`src/rtl/bcd_seg_display.sv`:
```
// Sequential binary-to-7-segment driver: double-dabble conversion, one input bit per clock,
// then a registered update of all digit patterns with leading-zero blanking and overflow dashes.
module bcd_seg_display #(
  parameter int IN_WIDTH      = 8,
  parameter int NUM_DIGITS    = 3,
  parameter int BLANK_LEADING = 1,
  parameter int ACTIVE_LOW    = 1
) (
  input  logic                    clk,
  input  logic                    reset,
  input  logic                    load,
  input  logic [IN_WIDTH-1:0]     value,
  output logic                    busy,
  output logic                    done,
  output logic                    overflow,
  output logic [7*NUM_DIGITS-1:0] seg
);

  localparam int BCD_W = 4 * NUM_DIGITS;
  localparam int CMP_W = IN_WIDTH + BCD_W;
  localparam int CNT_W = (IN_WIDTH > 1) ? $clog2(IN_WIDTH) : 1;

  localparam logic [6:0] PAT_DASH  = 7'b0111111;
  localparam logic [6:0] PAT_BLANK = 7'b1111111;
  localparam logic [6:0] PAT_ZERO  = 7'b1000000;

  // 10**NUM_DIGITS always fits in 4*NUM_DIGITS bits, so CMP_W is wide enough for the compare.
  function automatic logic [CMP_W-1:0] pow10(input int n);
    logic [CMP_W-1:0] p;
    p = CMP_W'(1);
    for (int i = 0; i < n; i++) p = p * CMP_W'(10);
    return p;
  endfunction

  function automatic logic [6:0] polarity(input logic [6:0] p);
    return (ACTIVE_LOW != 0) ? p : ~p;
  endfunction

  function automatic logic [6:0] enc_digit(input logic [3:0] d);
    logic [6:0] p;
    case (d)
      4'd0:    p = 7'b1000000;
      4'd1:    p = 7'b1111001;
      4'd2:    p = 7'b0100100;
      4'd3:    p = 7'b0110000;
      4'd4:    p = 7'b0011001;
      4'd5:    p = 7'b0010010;
      4'd6:    p = 7'b0000010;
      4'd7:    p = 7'b1111000;
      4'd8:    p = 7'b0000000;
      4'd9:    p = 7'b0011000;
      default: p = PAT_BLANK;
    endcase
    return p;
  endfunction

  function automatic logic [7*NUM_DIGITS-1:0] reset_seg();
    logic [7*NUM_DIGITS-1:0] r;
    r = '0;
    for (int k = 0; k < NUM_DIGITS; k++)
      r[7*k +: 7] = polarity((k == 0 || BLANK_LEADING == 0) ? PAT_ZERO : PAT_BLANK);
    return r;
  endfunction

  localparam logic [CMP_W-1:0]        LIMIT     = pow10(NUM_DIGITS);
  localparam logic [7*NUM_DIGITS-1:0] SEG_RESET = reset_seg();

  typedef enum logic [1:0] {IDLE, SHIFT, UPDATE} state_t;

  state_t                  state_reg;
  logic [IN_WIDTH-1:0]     bin_reg;
  logic [BCD_W-1:0]        bcd_reg;
  logic [BCD_W-1:0]        bcd_adj;
  logic [CNT_W-1:0]        cnt_reg;
  logic                    ovf_next_reg;
  logic                    busy_reg;
  logic                    done_reg;
  logic                    ovf_reg;
  logic [7*NUM_DIGITS-1:0] seg_reg;
  logic [7*NUM_DIGITS-1:0] seg_next;

  generate
    for (genvar gi = 0; gi < NUM_DIGITS; gi++) begin : g_digit
      logic [3:0] nib;
      logic       lead_zero;
      assign nib = bcd_reg[4*gi +: 4];
      assign bcd_adj[4*gi +: 4] = (nib >= 4'd5) ? nib + 4'd3 : nib;
      // Blank when this digit and every more significant digit are zero; digit 0 always shows.
      assign lead_zero = (gi > 0) && (BLANK_LEADING != 0) && (bcd_reg[BCD_W-1:4*gi] == '0);
      assign seg_next[7*gi +: 7] = polarity(ovf_next_reg ? PAT_DASH :
                                            lead_zero    ? PAT_BLANK : enc_digit(nib));
    end
  endgenerate

  always_ff @(posedge clk) begin
    if (reset) begin
      state_reg    <= IDLE;
      bin_reg      <= '0;
      bcd_reg      <= '0;
      cnt_reg      <= '0;
      ovf_next_reg <= 1'b0;
      busy_reg     <= 1'b0;
      done_reg     <= 1'b0;
      ovf_reg      <= 1'b0;
      seg_reg      <= SEG_RESET;
    end else begin
      done_reg <= 1'b0;
      case (state_reg)
        IDLE: begin
          if (load) begin
            bin_reg      <= value;
            bcd_reg      <= '0;
            cnt_reg      <= CNT_W'(IN_WIDTH - 1);
            ovf_next_reg <= ({{BCD_W{1'b0}}, value} >= LIMIT);
            busy_reg     <= 1'b1;
            state_reg    <= SHIFT;
          end
        end
        SHIFT: begin
          // Top bit of the adjusted BCD falls off; the overflow flag already covers that case.
          bcd_reg <= BCD_W'({bcd_adj, bin_reg[IN_WIDTH-1]});
          bin_reg <= bin_reg << 1;
          if (cnt_reg == '0) state_reg <= UPDATE;
          else               cnt_reg   <= cnt_reg - 1'b1;
        end
        UPDATE: begin
          seg_reg   <= seg_next;
          ovf_reg   <= ovf_next_reg;
          done_reg  <= 1'b1;
          busy_reg  <= 1'b0;
          state_reg <= IDLE;
        end
        default: state_reg <= IDLE;
      endcase
    end
  end

  assign busy     = busy_reg;
  assign done     = done_reg;
  assign overflow = ovf_reg;
  assign seg      = seg_reg;

endmodule

```
`config.mk`:
```
export PLATFORM = asap7
export DESIGN_NAME = bcd_seg_display
export DESIGN_NICKNAME = d
export VERILOG_FILES = /design/src/rtl/bcd_seg_display.sv
export SDC_FILE = /design/constraint.sdc
export NUM_CORES = 1
export LEC_CHECK = 0
export BUFFER_PORTS_ARGS = -buffer_cell BUFx4_ASAP7_75t_R
export CAP_MARGIN = 20
export CORE_MARGIN = 1
export CORE_UTILIZATION = 53
export CORNER = TC
export DETAILED_ROUTE_END_ITERATION = 16
export PLACE_DENSITY = 0.77
export SYNTH_ARGS = -nofsm -noshare
export SYNTH_HDL_FRONTEND = slang
export SYNTH_SLANG_ARGS = --single-unit
export TNS_END_PERCENT = 30
```
`constraint.sdc`:
```
# times in ps, capacitances in fF
create_clock -name clk -period 370 [get_ports clk]
set_input_delay 55.5 -clock clk [delete_from_list [all_inputs] [get_ports clk]]
set_output_delay 55.5 -clock clk [all_outputs]
set_load 1 [all_outputs]
```
Yosys cells after proc, flatten, opt, wreduce, memory -nomap -nowiden
Memories as Yosys holds them, arrays and structs flattened. A register that Yosys moved wholly into a read port is not among the register bits.
Cells that the tools add are included.
- register bits after elaboration: 48
- ROM bits: 336
- input port bits: 11
- output and inout bits: 24
- logic and storage cells: 54
- memories: 3
- memories (memory ; depth ; width ; read ports ; clocked after memory_dff ; write ports ; RTL line ; source):
    (name not given) ; 16 ; 7 ; 1 ; 1 ; 0 ; 41 ; case (d)
    (name not given) ; 16 ; 7 ; 1 ; 1 ; 0 ; 41 ;
    (name not given) ; 16 ; 7 ; 1 ; 1 ; 0 ; 41 ;
- $add $sub $neg: 4
- magnitude comparators: 3
- equality and inequality tests: 5
- multiplexer cells: 22
- reduce and logical (&&, ||, !) cells: 10
- operators with widths (cell ; number):
    4-bit two-way mux ; 6
    12-bit case mux with 2 select lines ; 1
    8-bit case mux with 2 select lines ; 1
    7-bit two-way mux ; 2
    4-bit by 3-bit greater-or-equal comparator with 1-bit output, second input constant ; 3
    12-bit two-way mux ; 1
    3-bit two-way mux ; 3
    4-bit by 2-bit adder with 4-bit output, second input constant ; 2
    8-bit logical NOT ; 1
    8-bit two-way mux ; 1
    2-bit inequality test, second input constant ; 3
    3-bit case mux with 2 select lines ; 1
    2-bit AND reduction ; 3
    4-bit logical NOT ; 1
    2-bit two-way mux ; 2
    2-bit case mux with 2 select lines ; 1
    2-bit nonzero test ; 2
    3-bit by 2-bit adder with 3-bit output, second input constant ; 1
    3-bit logical NOT ; 1
    3-bit AND reduction ; 1
    3-bit by 1-bit subtractor with 3-bit output, second input constant ; 1
    2-bit by 1-bit == test with 1-bit output, second input constant ; 1
    2-bit == test, second input constant ; 1
    2-bit logical NOT ; 1
    2 further kinds ; 3

Depth between registers and ports, before layout
Gate-level depths: netlist of run 1.
- depth in word-level cells: 5
- depth in mapped cells: 8
- depth with buffers taken out: 7

Worst setup path after synthesis of run 1
No wires, ideal clock.
- path type: register -> register
- start point: reg bcd_reg[5]
- end point: reg with a tool-made name
- setup time: 19.2 ps
- data arrival time: 269.0 ps
- required time: 350.8 ps
- path slack: 81.8 ps
- stages on the path, launching flop included: 8
- buffers on the path: 0
- clock period less this slack: 288.2 ps
- path through: DFFHQNx1 -> AND2x4 -> OR5x1 -> OA211x2 -> OR2x6 -> INVx8 -> OA21x2 -> AO211x2
- RTL lines (item ; RTL line ; source):
    start: declaration ; 72 ; logic [BCD_W-1:0] bcd_reg;
    start signal: assignment ; 121 ; bcd_reg <= BCD_W'({bcd_adj, bin_reg[IN_WIDTH-1]});

==> impl_summary.log, run 1 <==
[metrics] result of the run: finished, final reports clean
[metrics] worst setup path category: reg2reg
[metrics] final clock period utilization by the worst path: 85.03%
[metrics] total M4 wirelength after detailed routing: 58 um
[metrics] synthesized area divided by synthesized cell count: 0.1359 um2
[metrics] post-route setup TNS: 0 ps
[metrics] worst stage delay on the critical path: 93 ps
[metrics] total global routing track utilization: 6.987%
[metrics] clock buffers created by TritonCTS: 9
[metrics] number of storage elements in the synthesis netlist: 62
[metrics] total clock sinks: between 60 and 70
[metrics] highest attainable clock frequency: around 3.2 GHz
[metrics] Die H: between 10 and 15 um
[metrics] effective utilization at floorplan: ~56%
[metrics] post-synthesis async set-or-reset flop share: 0%
[metrics] count of pins over their slew limit: 0
[metrics] Clock Tree Root: BUFx2
[metrics] setup slack, reg-to-reg: 55 ps
[metrics] average detailed-routed wire length per instance: 1.579 um
[metrics] total wire length: 657 um
[metrics] clock tree from TritonCTS: built
[metrics] arrival time at the worst endpoint: 368 ps
[metrics] Die Width: around 11 um
[metrics] final setup violation count: 0
[metrics] maximum number of pins on one net before global-route repair: 20
[metrics] MaxCap Viol Count: 0
[metrics] final-stage net count: 358
[metrics] Core Footprint: ~77 um2
[metrics] cell repeated most along the worst path: OA21x2
[metrics] total inserted antenna cells: 0
[metrics] # H-tree levels: 3
[metrics] Final Hold Violating Endpoints: 0
[metrics] sequential share of the synthesized area: 42.22%
[metrics] Post-Syn Area: 42.82 um2
[metrics] VDD IR max: 2626 uV
[metrics] Pre-Repair DR Iteration Count: 4
[metrics] dominant cells by area after synthesis: DFFHQNx1, AO21x1, NAND2x1
[metrics] filler cell count: 386
[metrics] deepest clock path buffer count: 2
[metrics] static power due to leakage: 50.67 nW
[metrics] fraction of post-synthesis cell area in the top cell type by area: 42.22%
[metrics] post-cts gate resize count: 0
[metrics] critical path depth: 7
[metrics] cell family with the largest share of critical-path delay: compound AO/OA/AOI/OAI gates
[metrics] DP Worst Slack: 58.67 ps
[metrics] total power divided by cell area: roughly 9300 mW/mm2
[metrics] Hold Crit Class: in2reg
[metrics] sort of element at the start of the critical path: register
[metrics] layout overhead on the synthesized area: 15.19%
[metrics] predominant post-synthesis flop cell: DFFHQNx1
[metrics] Routed Antenna Nets: 0
[metrics] sum of overflow across all layers after global routing: 0
[metrics] most common cell in the netlist: DFFHQNx1
[metrics] worst-case reg-to-reg path depth: 7
[metrics] number of global-route vias before repair: 2,587
[metrics] M2 layer wirelength in the final routing: 259 um
[metrics] worst slew margin relative to its limit: 64.15%
[metrics] setup bufs post-CTS: 0
[metrics] area of the multi-input gates: just over 20 um2
[metrics] first-pass GRT wire length: ~1100 um
[metrics] area taken by flip-flops and latches: 18.08 um2
[metrics] setup repair after global routing missed its margin: false
[metrics] CP Max Fanout: 13
[metrics] data required time of the critical path: ~420 ps
[metrics] cell depth of the worst min-delay path: 2
[metrics] total nets after synthesis: about 330
[metrics] number of standard-cell rows in the floorplan: 32
[metrics] final estimated routing congestion in global placement: 0.5518
[metrics] launch instance of the worst min-delay path: reset
[metrics] worst path buffer plus inverter count: 2
[metrics] Cells after Synth: 315
[metrics] amount of wire on M3 after detailed routing: between 300 and 400 um
[metrics] final setup skew: 5.854 ps
[metrics] Worst-Skew Late Latency: 65 ps
[metrics] Clock transition at path regs: approximately 36 ps
[metrics] count of different cell masters after synthesis: 42
[metrics] post-cts hold buffer count: 0
[metrics] transition time at the pin with the least slew margin: 114.7 ps
[metrics] start of the worst register-to-register path: state_reg[0]
[metrics] crit end category: register
[metrics] fraction of final layout cells with drive strength greater than 1: 35.51%
[metrics] IO Pins: 35
[metrics] final routed DRC violation total: 0
[metrics] routed vias/inst: 6.663
[metrics] critical path, cell by cell: INVx4 -> OA21x2 -> OA33x2 -> INVx3 -> AO21x2 -> OR2x2 -> OA21x2
[metrics] final worst path period need: around 310 ps
[metrics] count of warnings emitted by yosys: 2
[metrics] ranking of synthesized cells by instance count: DFFHQNx1, INVx1, AO21x1, NAND2x1, OA211x2
[metrics] PortBufs: 33
[metrics] vias post-DR: between 2k and 3k
[metrics] critical-path cell with the highest stage delay: DFFHQNx1
[metrics] worst setup path startpoint: state_reg[0]
[metrics] DRT iter0 DRCs: 66
[metrics] least setup slack across all paths after layout: 55.38 ps
[metrics] worst hold slack across all endpoints: 23.19 ps
[metrics] cell type contributing the most total cell area after synthesis: DFFHQNx1
[metrics] HPWL Detailed: between 400 and 500 um
[metrics] area of the die: 120.7 um2
[logic make-up (layout without fill, tap and decap cells)]
kind of cell    Yosys count  count (layout)  share of synthesized area, %
compound gates          108             108                         30.30
xor+xnor                  5               5                         1.941
buf+inv                  62              99                         9.125
flops                    62              62                         42.22
other cells               1               1                        0.1021
simple gates             77              77                         16.31
[placed cells by master (no fill, tap or decap), drive strengths merged, types with 2 or more instances in the layout]
cell type / instances
NOR2: 8
AOI21: 2
AOI211: 7
AOI22: 15
BUF: 52
XOR2: 2
DFFHQN: 62
AND2: 14
OAI21: 4
XNOR2: 3
OR3: 9
OAI22: 3
INV: 47
OR4: 2
OA21: 13
AO21: 29
AND3: 10
NAND2: 26
OR2: 6
OA22: 3
AO22: 4
OA211: 17
AO32: 7
[power by group]
| part | total (W) | internal, W | switching (W) |
|---|---|---|---|
| sequential | 0.000212 | 0.000205 | 0.00000614 |
| combinational | 0.0000439 | 0.0000201 | 0.0000237 |
| clock | 0.000201 | 0.000120 | 0.0000807 |
| total | 0.000456 | 0.000346 | 0.000111 |
[per-stage QoR]
stage	power (W)	instances	cell area, um2	util [%]
after detailed placement	0.0002644	400	46.87	60.89
after floorplan	0.0002584	315	42.82	-
after global placement	0.0002639	400	46.87	60.89
after global routing	0.0004663	416	49.32	64.07
after CTS	0.0004576	416	49.32	64.07
final	0.0004563	416	49.32	64.07
[how the worst min path moves through the flow]
| stage | end | slack [ps] |
|---|---|---|
| after floorplan | seg[10] | 49 |
| after global placement | seg[17] | 50 |
| after detailed placement | seg[15] | 50 |
| after CTS | bin_reg[4] | 22 |
| after global routing | bin_reg[5] | 19 |
| final | bin_reg[4] | 23 |
[area by class of cell]
class | instances | area share [%]
Tap cell | 64 | 3.784
Sequential cell | 62 | 36.65
Timing Repair Buffer | 39 | 7.892
Clock inverter | 3 | 0.5616
Tie cell | 1 | 0.08868
Multi-Input combinational cell | 190 | 42.15
Clock buffer | 13 | 4.404
Inverter | 44 | 4.463
[per-layer routing]
metal | share of wire (%) | track usage [%] | up-vias
M1 | - | - | 1151
M2 | 39 | 15.55 | 1463
M3 | 48 | 13.32 | 127
M4 | 8.8 | 2.511 | 29
M5 | 3.7 | 2.915 | 2
M6 | 0 | 0 | 0
M7 | 0 | 0 | -
No activity file was read; power rests on OpenSTA's default activity.
==> inputs of run 2 (changes only) <==
--- a/config.mk
+++ b/config.mk
@@ -7,6 +7,7 @@
 export LEC_CHECK = 0
 export BUFFER_PORTS_ARGS = -buffer_cell BUFx4_ASAP7_75t_R
 export CAP_MARGIN = 20
+export CORE_ASPECT_RATIO = 0.75
 export CORE_MARGIN = 1
 export CORE_UTILIZATION = 53
 export CORNER = TC
==> run 2 against run 1 <==
Global-route usage up 0.40 points. Sequential share of layout area is 0.71 points higher. Clock-buffer cell count shrank 2. Via count grew 3.3%. Non-clock buffer count unchanged. Hold slack lost 0.19 ps.
==> impl_summary.log, run 2 (synthesis results as in run 1) <==
[metrics] start of the worst register-to-register path: state_reg[0]
[metrics] number of standard-cell rows in the floorplan: 28
[metrics] setup slack, reg-to-reg: 51 ps
[metrics] arrival time at the worst endpoint: 373 ps
[metrics] worst hold slack across all endpoints: 23.00 ps
[metrics] total power divided by cell area: 8399 mW/mm2
[metrics] total wire length: between 600 and 700 um
[metrics] final worst path period need: between 300 and 400 ps
[metrics] effective utilization at floorplan: 54.92%
[metrics] Die H: 9.784 um
[metrics] commonest non-fill, non-tap cells in the layout: DFFHQNx1, INVx1, BUFx4
[metrics] DRT iter0 DRCs: 98
[metrics] sort of element at the start of the critical path: register
[metrics] launch instance of the worst min-delay path: reset
[metrics] number of global-route vias before repair: 2,554
[metrics] total clock sinks: slightly above 60
[metrics] final setup skew: 6.825 ps
[metrics] setup repair after global routing missed its margin: false
[metrics] filler cell count: 419
[metrics] area of the die: about 120 um2
[metrics] layout overhead on the synthesized area: 13.01%
[metrics] Final Hold Violating Endpoints: 0
[metrics] first-pass GRT wire length: 1148 um
[metrics] sum of overflow across all layers after global routing: 0
[metrics] HPWL Detailed: 483.8 um
[metrics] static power due to leakage: 49.44 nW
[metrics] Routed Antenna Nets: 0
[metrics] Pre-Repair DR Iteration Count: 4
[metrics] total inserted antenna cells: 0
[metrics] portion of total power attributed to the clock network: 37.1%
[metrics] Worst-Skew Late Latency: around 65 ps
[metrics] total global routing track utilization: 7.383%
[metrics] Internal Power: 0.0002952 W
[metrics] worst min-delay path endpoint: bin_reg[7]
[metrics] post-cts hold buffer count: 0
[metrics] CP Max Fanout: 13
[metrics] fraction of final layout cells with drive strength greater than 1: about 36%
[metrics] post-route setup TNS: 0 ps
[metrics] routed vias/inst: 7.017
[metrics] Clock transition at path regs: 35 ps
[metrics] Clock Tree Root: BUFx2
[metrics] share of the core filled with cells: 62.06%
[metrics] Comb pwr share: between 10% and 20%
[metrics] worst setup path startpoint: state_reg[0]
[metrics] final estimated routing congestion in global placement: around 0.52
[metrics] IO Pins: 35
[metrics] switching share of power: 27.37%
[metrics] Core Footprint: between 70 and 80 um2
[metrics] worst setup path category: reg2reg
[metrics] final clock period utilization by the worst path: 86.24%
[metrics] transition time at the pin with the least slew margin: 115.6 ps
[metrics] Hold Crit Class: in2reg
[metrics] final setup violation count: 0
[metrics] highest attainable clock frequency: 3.134 GHz
[metrics] PortBufs: 33
[metrics] # H-tree levels: 3
[metrics] post-layout power: 0.0004064 W
[metrics] clock tree from TritonCTS: built
[metrics] count of pins over their slew limit: 0
[metrics] MaxCap Viol Count: 0
[metrics] result of the run: finished, final reports clean
[metrics] proportion of power drawn by flip-flops and latches: 52.1%
[metrics] cell depth of the worst min-delay path: 2
[metrics] net switching component of the power: approximately 0.00011 W
[metrics] vias post-DR: roughly 2.9k
[metrics] final-stage net count: 358
[metrics] worst slew margin relative to its limit: 63.89%
[metrics] clock buffers created by TritonCTS: 9
[metrics] worst-case reg-to-reg path depth: 7
[metrics] deepest clock path buffer count: 2
[metrics] final routed DRC violation total: 0
[metrics] data required time of the critical path: about 420 ps
[metrics] post-cts gate resize count: 0
[metrics] average detailed-routed wire length per instance: 1.689 um
[metrics] most common library cell in the layout ignoring fill and taps: DFFHQNx1
[metrics] crit end category: register
[metrics] VDD IR max: 3953 uV
[metrics] setup bufs post-CTS: 0
[metrics] Die Width: 12.38 um
[metrics] maximum number of pins on one net before global-route repair: 20
[run 2: cell count changes in the layout (fill, tap and decap cells not counted), sizes merged]
| cell | previous run | this run |
|---|---|---|
| INV | 47 | 49 |
| BUF | 52 | 50 |
[run 2: how the worst max path moves through the flow]
stage,end,slack [ps]
4_1_cts,register,53
3_5_place_dp,register,57
6_report,register,51
2_1_floorplan,register,82
5_1_grt,register,43
3_3_place_gp,register,62
[run 2: per-stage QoR]
stage / setup WS, ps / instance area, um2 / instances
after global placement: 62.31 / 46.64 / 392
after CTS: 53.31 / 48.39 / 408
final: 50.90 / 48.39 / 408
after global routing: 42.92 / 48.39 / 408
after detailed placement: 56.74 / 46.64 / 392
after floorplan: 81.82 / 42.82 / 315
[run 2: final cells by class]
| class | instances | area (um2) | area share [%] |
|---|---|---|---|
| Multi-Input combinational cell | 190 | 20.79 | 42.96 |
| Inverter | 44 | 2.202 | 4.550 |
| Clock inverter | 5 | 0.4520 | 0.9340 |
| Tie cell | 1 | 0.04374 | 0.09039 |
| Clock buffer | 11 | 1.298 | 2.682 |
| Timing Repair Buffer | 39 | 3.893 | 8.045 |
| Sequential cell | 62 | 18.08 | 37.36 |
| Tap cell | 56 | 1.633 | 3.375 |
[run 2: power groups by stage]
stage | logic [W] | clock network, W | registers [W]
floorplan | 0.0000399 | 0 | 0.000218
detailed placement | 0.0000441 | 0 | 0.000220
global placement | 0.0000437 | 0 | 0.000220
CTS | 0.0000442 | 0.000152 | 0.000212
global route | 0.0000465 | 0.000159 | 0.000212
finish | 0.0000441 | 0.000151 | 0.000212
[run 2: worst max-delay path: stages (launching register included)]
cell	delay (ps)
DFFHQNx1	96
INVx4	21
OA21x2	46
OA33x2	61
INVx3	17
AO21x2	23
OR2x2	21
OA21x2	21
[run 2: layer usage]
layer  share of wire (%)  global-route usage [%]  up-vias  wire length, um
M7                     0                       0        -                0
M6                     0                       0        0                0
M5                   3.8                   3.055        0               26
M4                    11                   3.639       34               77
M3                    44                   12.70      187              305
M2                    41                   17.20     1491              281
M1                     -                       -     1151                -
==> inputs of run 3 (changes only) <==
--- a/config.mk
+++ b/config.mk
@@ -13,6 +13,7 @@
 export CORNER = TC
 export DETAILED_ROUTE_END_ITERATION = 16
 export PLACE_DENSITY = 0.77
+export REMOVE_ABC_BUFFERS = 1
 export SYNTH_ARGS = -nofsm -noshare
 export SYNTH_HDL_FRONTEND = slang
 export SYNTH_SLANG_ARGS = --single-unit
==> run 3 against run 2 <==
Critical path depth decreased by 1. Via count decreased by 3.0%. Power is 1.3% higher. Die area unchanged. Hold slack gained 1.1 ps. Flip-flop and latch count stayed put. Fmax rose by 3.5%. Non-clock buffer count rose by 1.
==> impl_summary.log, run 3 (synthesis results as in run 1) <==
[metrics] Clock Tree Root: BUFx2
[metrics] vias post-DR: around 2.8k
[metrics] VDD IR max: 3124 uV
[metrics] CP Max Fanout: 11
[metrics] setup repair after global routing missed its margin: false
[metrics] clock buffers created by TritonCTS: 9
[metrics] final cell count without fillers: 409
[metrics] final estimated routing congestion in global placement: roughly 0.55
[metrics] result of the run: finished, final reports clean
[metrics] sum of overflow across all layers after global routing: 0
[metrics] count of pins over their slew limit: 0
[metrics] final clock period utilization by the worst path: 83.37%
[metrics] transition time at the pin with the least slew margin: 105.7 ps
[metrics] maximum number of pins on one net before global-route repair: 20
[metrics] post-route setup TNS: 0 ps
[metrics] most common library cell in the layout ignoring fill and taps: DFFHQNx1
[metrics] PortBufs: 33
[metrics] total power divided by cell area: 8482 mW/mm2
[metrics] total M4 wirelength after detailed routing: 70 um
[metrics] final worst path period need: 308.5 ps
[metrics] setup slack, reg-to-reg: 62 ps
[metrics] crit end category: register
[metrics] Pre-Repair DR Iteration Count: 4
[metrics] final setup skew: around 5.7 ps
[metrics] amount of wire on M3 after detailed routing: 303 um
[metrics] Routed Antenna Nets: 0
[metrics] commonest non-fill, non-tap cells in the layout: DFFHQNx1, INVx1, BUFx4
[metrics] fraction of final layout cells with drive strength greater than 1: between 30 and 40%
[metrics] final-stage net count: 359
[metrics] static power due to leakage: 49.69 nW
[metrics] Die H: 9.784 um
[metrics] area of the multi-input gates: 20.79 um2
[metrics] total wire length: roughly 680 um
[metrics] # H-tree levels: 3
[metrics] number of standard-cell rows in the floorplan: 28
[metrics] number of placed cells counting well taps: slightly below 400
[metrics] Core Footprint: between 70 and 80 um2
[metrics] total global routing track utilization: under 10%
[metrics] arrival time at the worst endpoint: 368 ps
[metrics] data required time of the critical path: 430 ps
[metrics] Die Width: 12.38 um
[metrics] sort of element at the start of the critical path: register
[metrics] launch instance of the worst min-delay path: reset
[metrics] final routed DRC violation total: 0
[metrics] M2 layer wirelength in the final routing: slightly below 300 um
[metrics] routed vias/inst: 6.790
[metrics] Clock transition at path regs: around 34 ps
[metrics] start of the worst register-to-register path: state_reg[1]
[metrics] number of global-route vias before repair: 2,575
[metrics] worst-case reg-to-reg path depth: 6
[metrics] final setup violation count: 0
[metrics] MaxCap Viol Count: 0
[metrics] worst slew margin relative to its limit: 66.96%
[metrics] area taken by flip-flops and latches: 18.08 um2
[metrics] total clock sinks: between 60 and 70
[metrics] post-cts hold buffer count: 0
[metrics] clock tree from TritonCTS: built
[metrics] filler cell count: 418
[metrics] layout overhead on the synthesized area: 13.38%
[metrics] IO Pins: 35
[metrics] cell depth of the worst min-delay path: 2
[metrics] effective utilization at floorplan: approximately 55%
[metrics] average detailed-routed wire length per instance: 1.653 um
[metrics] worst setup path category: reg2reg
[metrics] highest attainable clock frequency: 3.242 GHz
[metrics] Final Hold Violating Endpoints: 0
[metrics] Hold Crit Class: in2reg
[metrics] worst min-delay path endpoint: bin_reg[1]
[metrics] HPWL Detailed: 503.7 um
[metrics] deepest clock path buffer count: 2
[metrics] area of the die: roughly 120 um2
[metrics] DRT iter0 DRCs: 72
[metrics] setup bufs post-CTS: 0
[metrics] post-cts gate resize count: 0
[metrics] total inserted antenna cells: 0
[metrics] Worst-Skew Late Latency: 63 ps
[metrics] Final Cell Area: ~50 um2
[metrics] first-pass GRT wire length: ~1100 um
[metrics] Cell Area, Placed: between 40 and 50 um2
-- run 3: changes by cell type in the layout (fill, tap and decap cells not counted) --
cell | previous run | this run
BUFx3 | 6 | 7
BUFx2 | 9 | 10
BUFx10 | 1 | 2
INVx5 | 3 | 1
-- run 3: metrics by stage --
step	total power [W]	util [%]	setup slack, ps	hold WS, ps
2_1_floorplan	0.0002526	-	56.81	49.47
5_1_grt	0.0004215	62.27	53.94	23.78
4_1_cts	0.0004129	62.27	65.19	24.00
6_report	0.0004118	62.27	61.55	24.08
3_3_place_gp	0.0002647	59.93	63.79	49.82
3_5_place_dp	0.0002652	59.93	59.64	50.13
-- run 3: worst max path at each step --
stage	from	to	slack (ps)
after floorplan	state_reg[0]	register	57
after global placement	reset	register	64
after detailed placement	reset	register	60
after CTS	state_reg[1]	register	65
after global routing	state_reg[1]	register	54
final	state_reg[1]	register	62
-- run 3: area by class of cell --
class	instances	share of cell area, %
clock buffers	13	3.243
clock inverters	3	0.5105
inverters	44	4.535
multi-input cells	190	42.82
flip-flops and latches	62	37.24
well taps	56	3.363
tie cells	1	0.09009
repair buffers	40	8.198
-- run 3: routing by layer --
layer  GRT usage (%)  share of wire (%)
M5             1.663                1.5
M6                 0                  0
M4             3.706                 10
M3             12.54                 45
M7                 0                  0
M2             17.37                 43
-- run 3: power by group --
group	internal [W]	switching [W]	leakage, nW
combinational	0.0000206	0.0000249	33.8
clock	0.0000800	0.0000755	2.29
sequential	0.000205	0.00000531	13.5
total	0.000306	0.000106	49.7
-- run 3: critical path, cell delays in order (launching register included) --
cell and delay, ps:
DFFHQNx1 88, OAI21x1 56, NAND2x1 36, OA21x2 40, INVx3 18, OA21x2 30
OR3x2 35
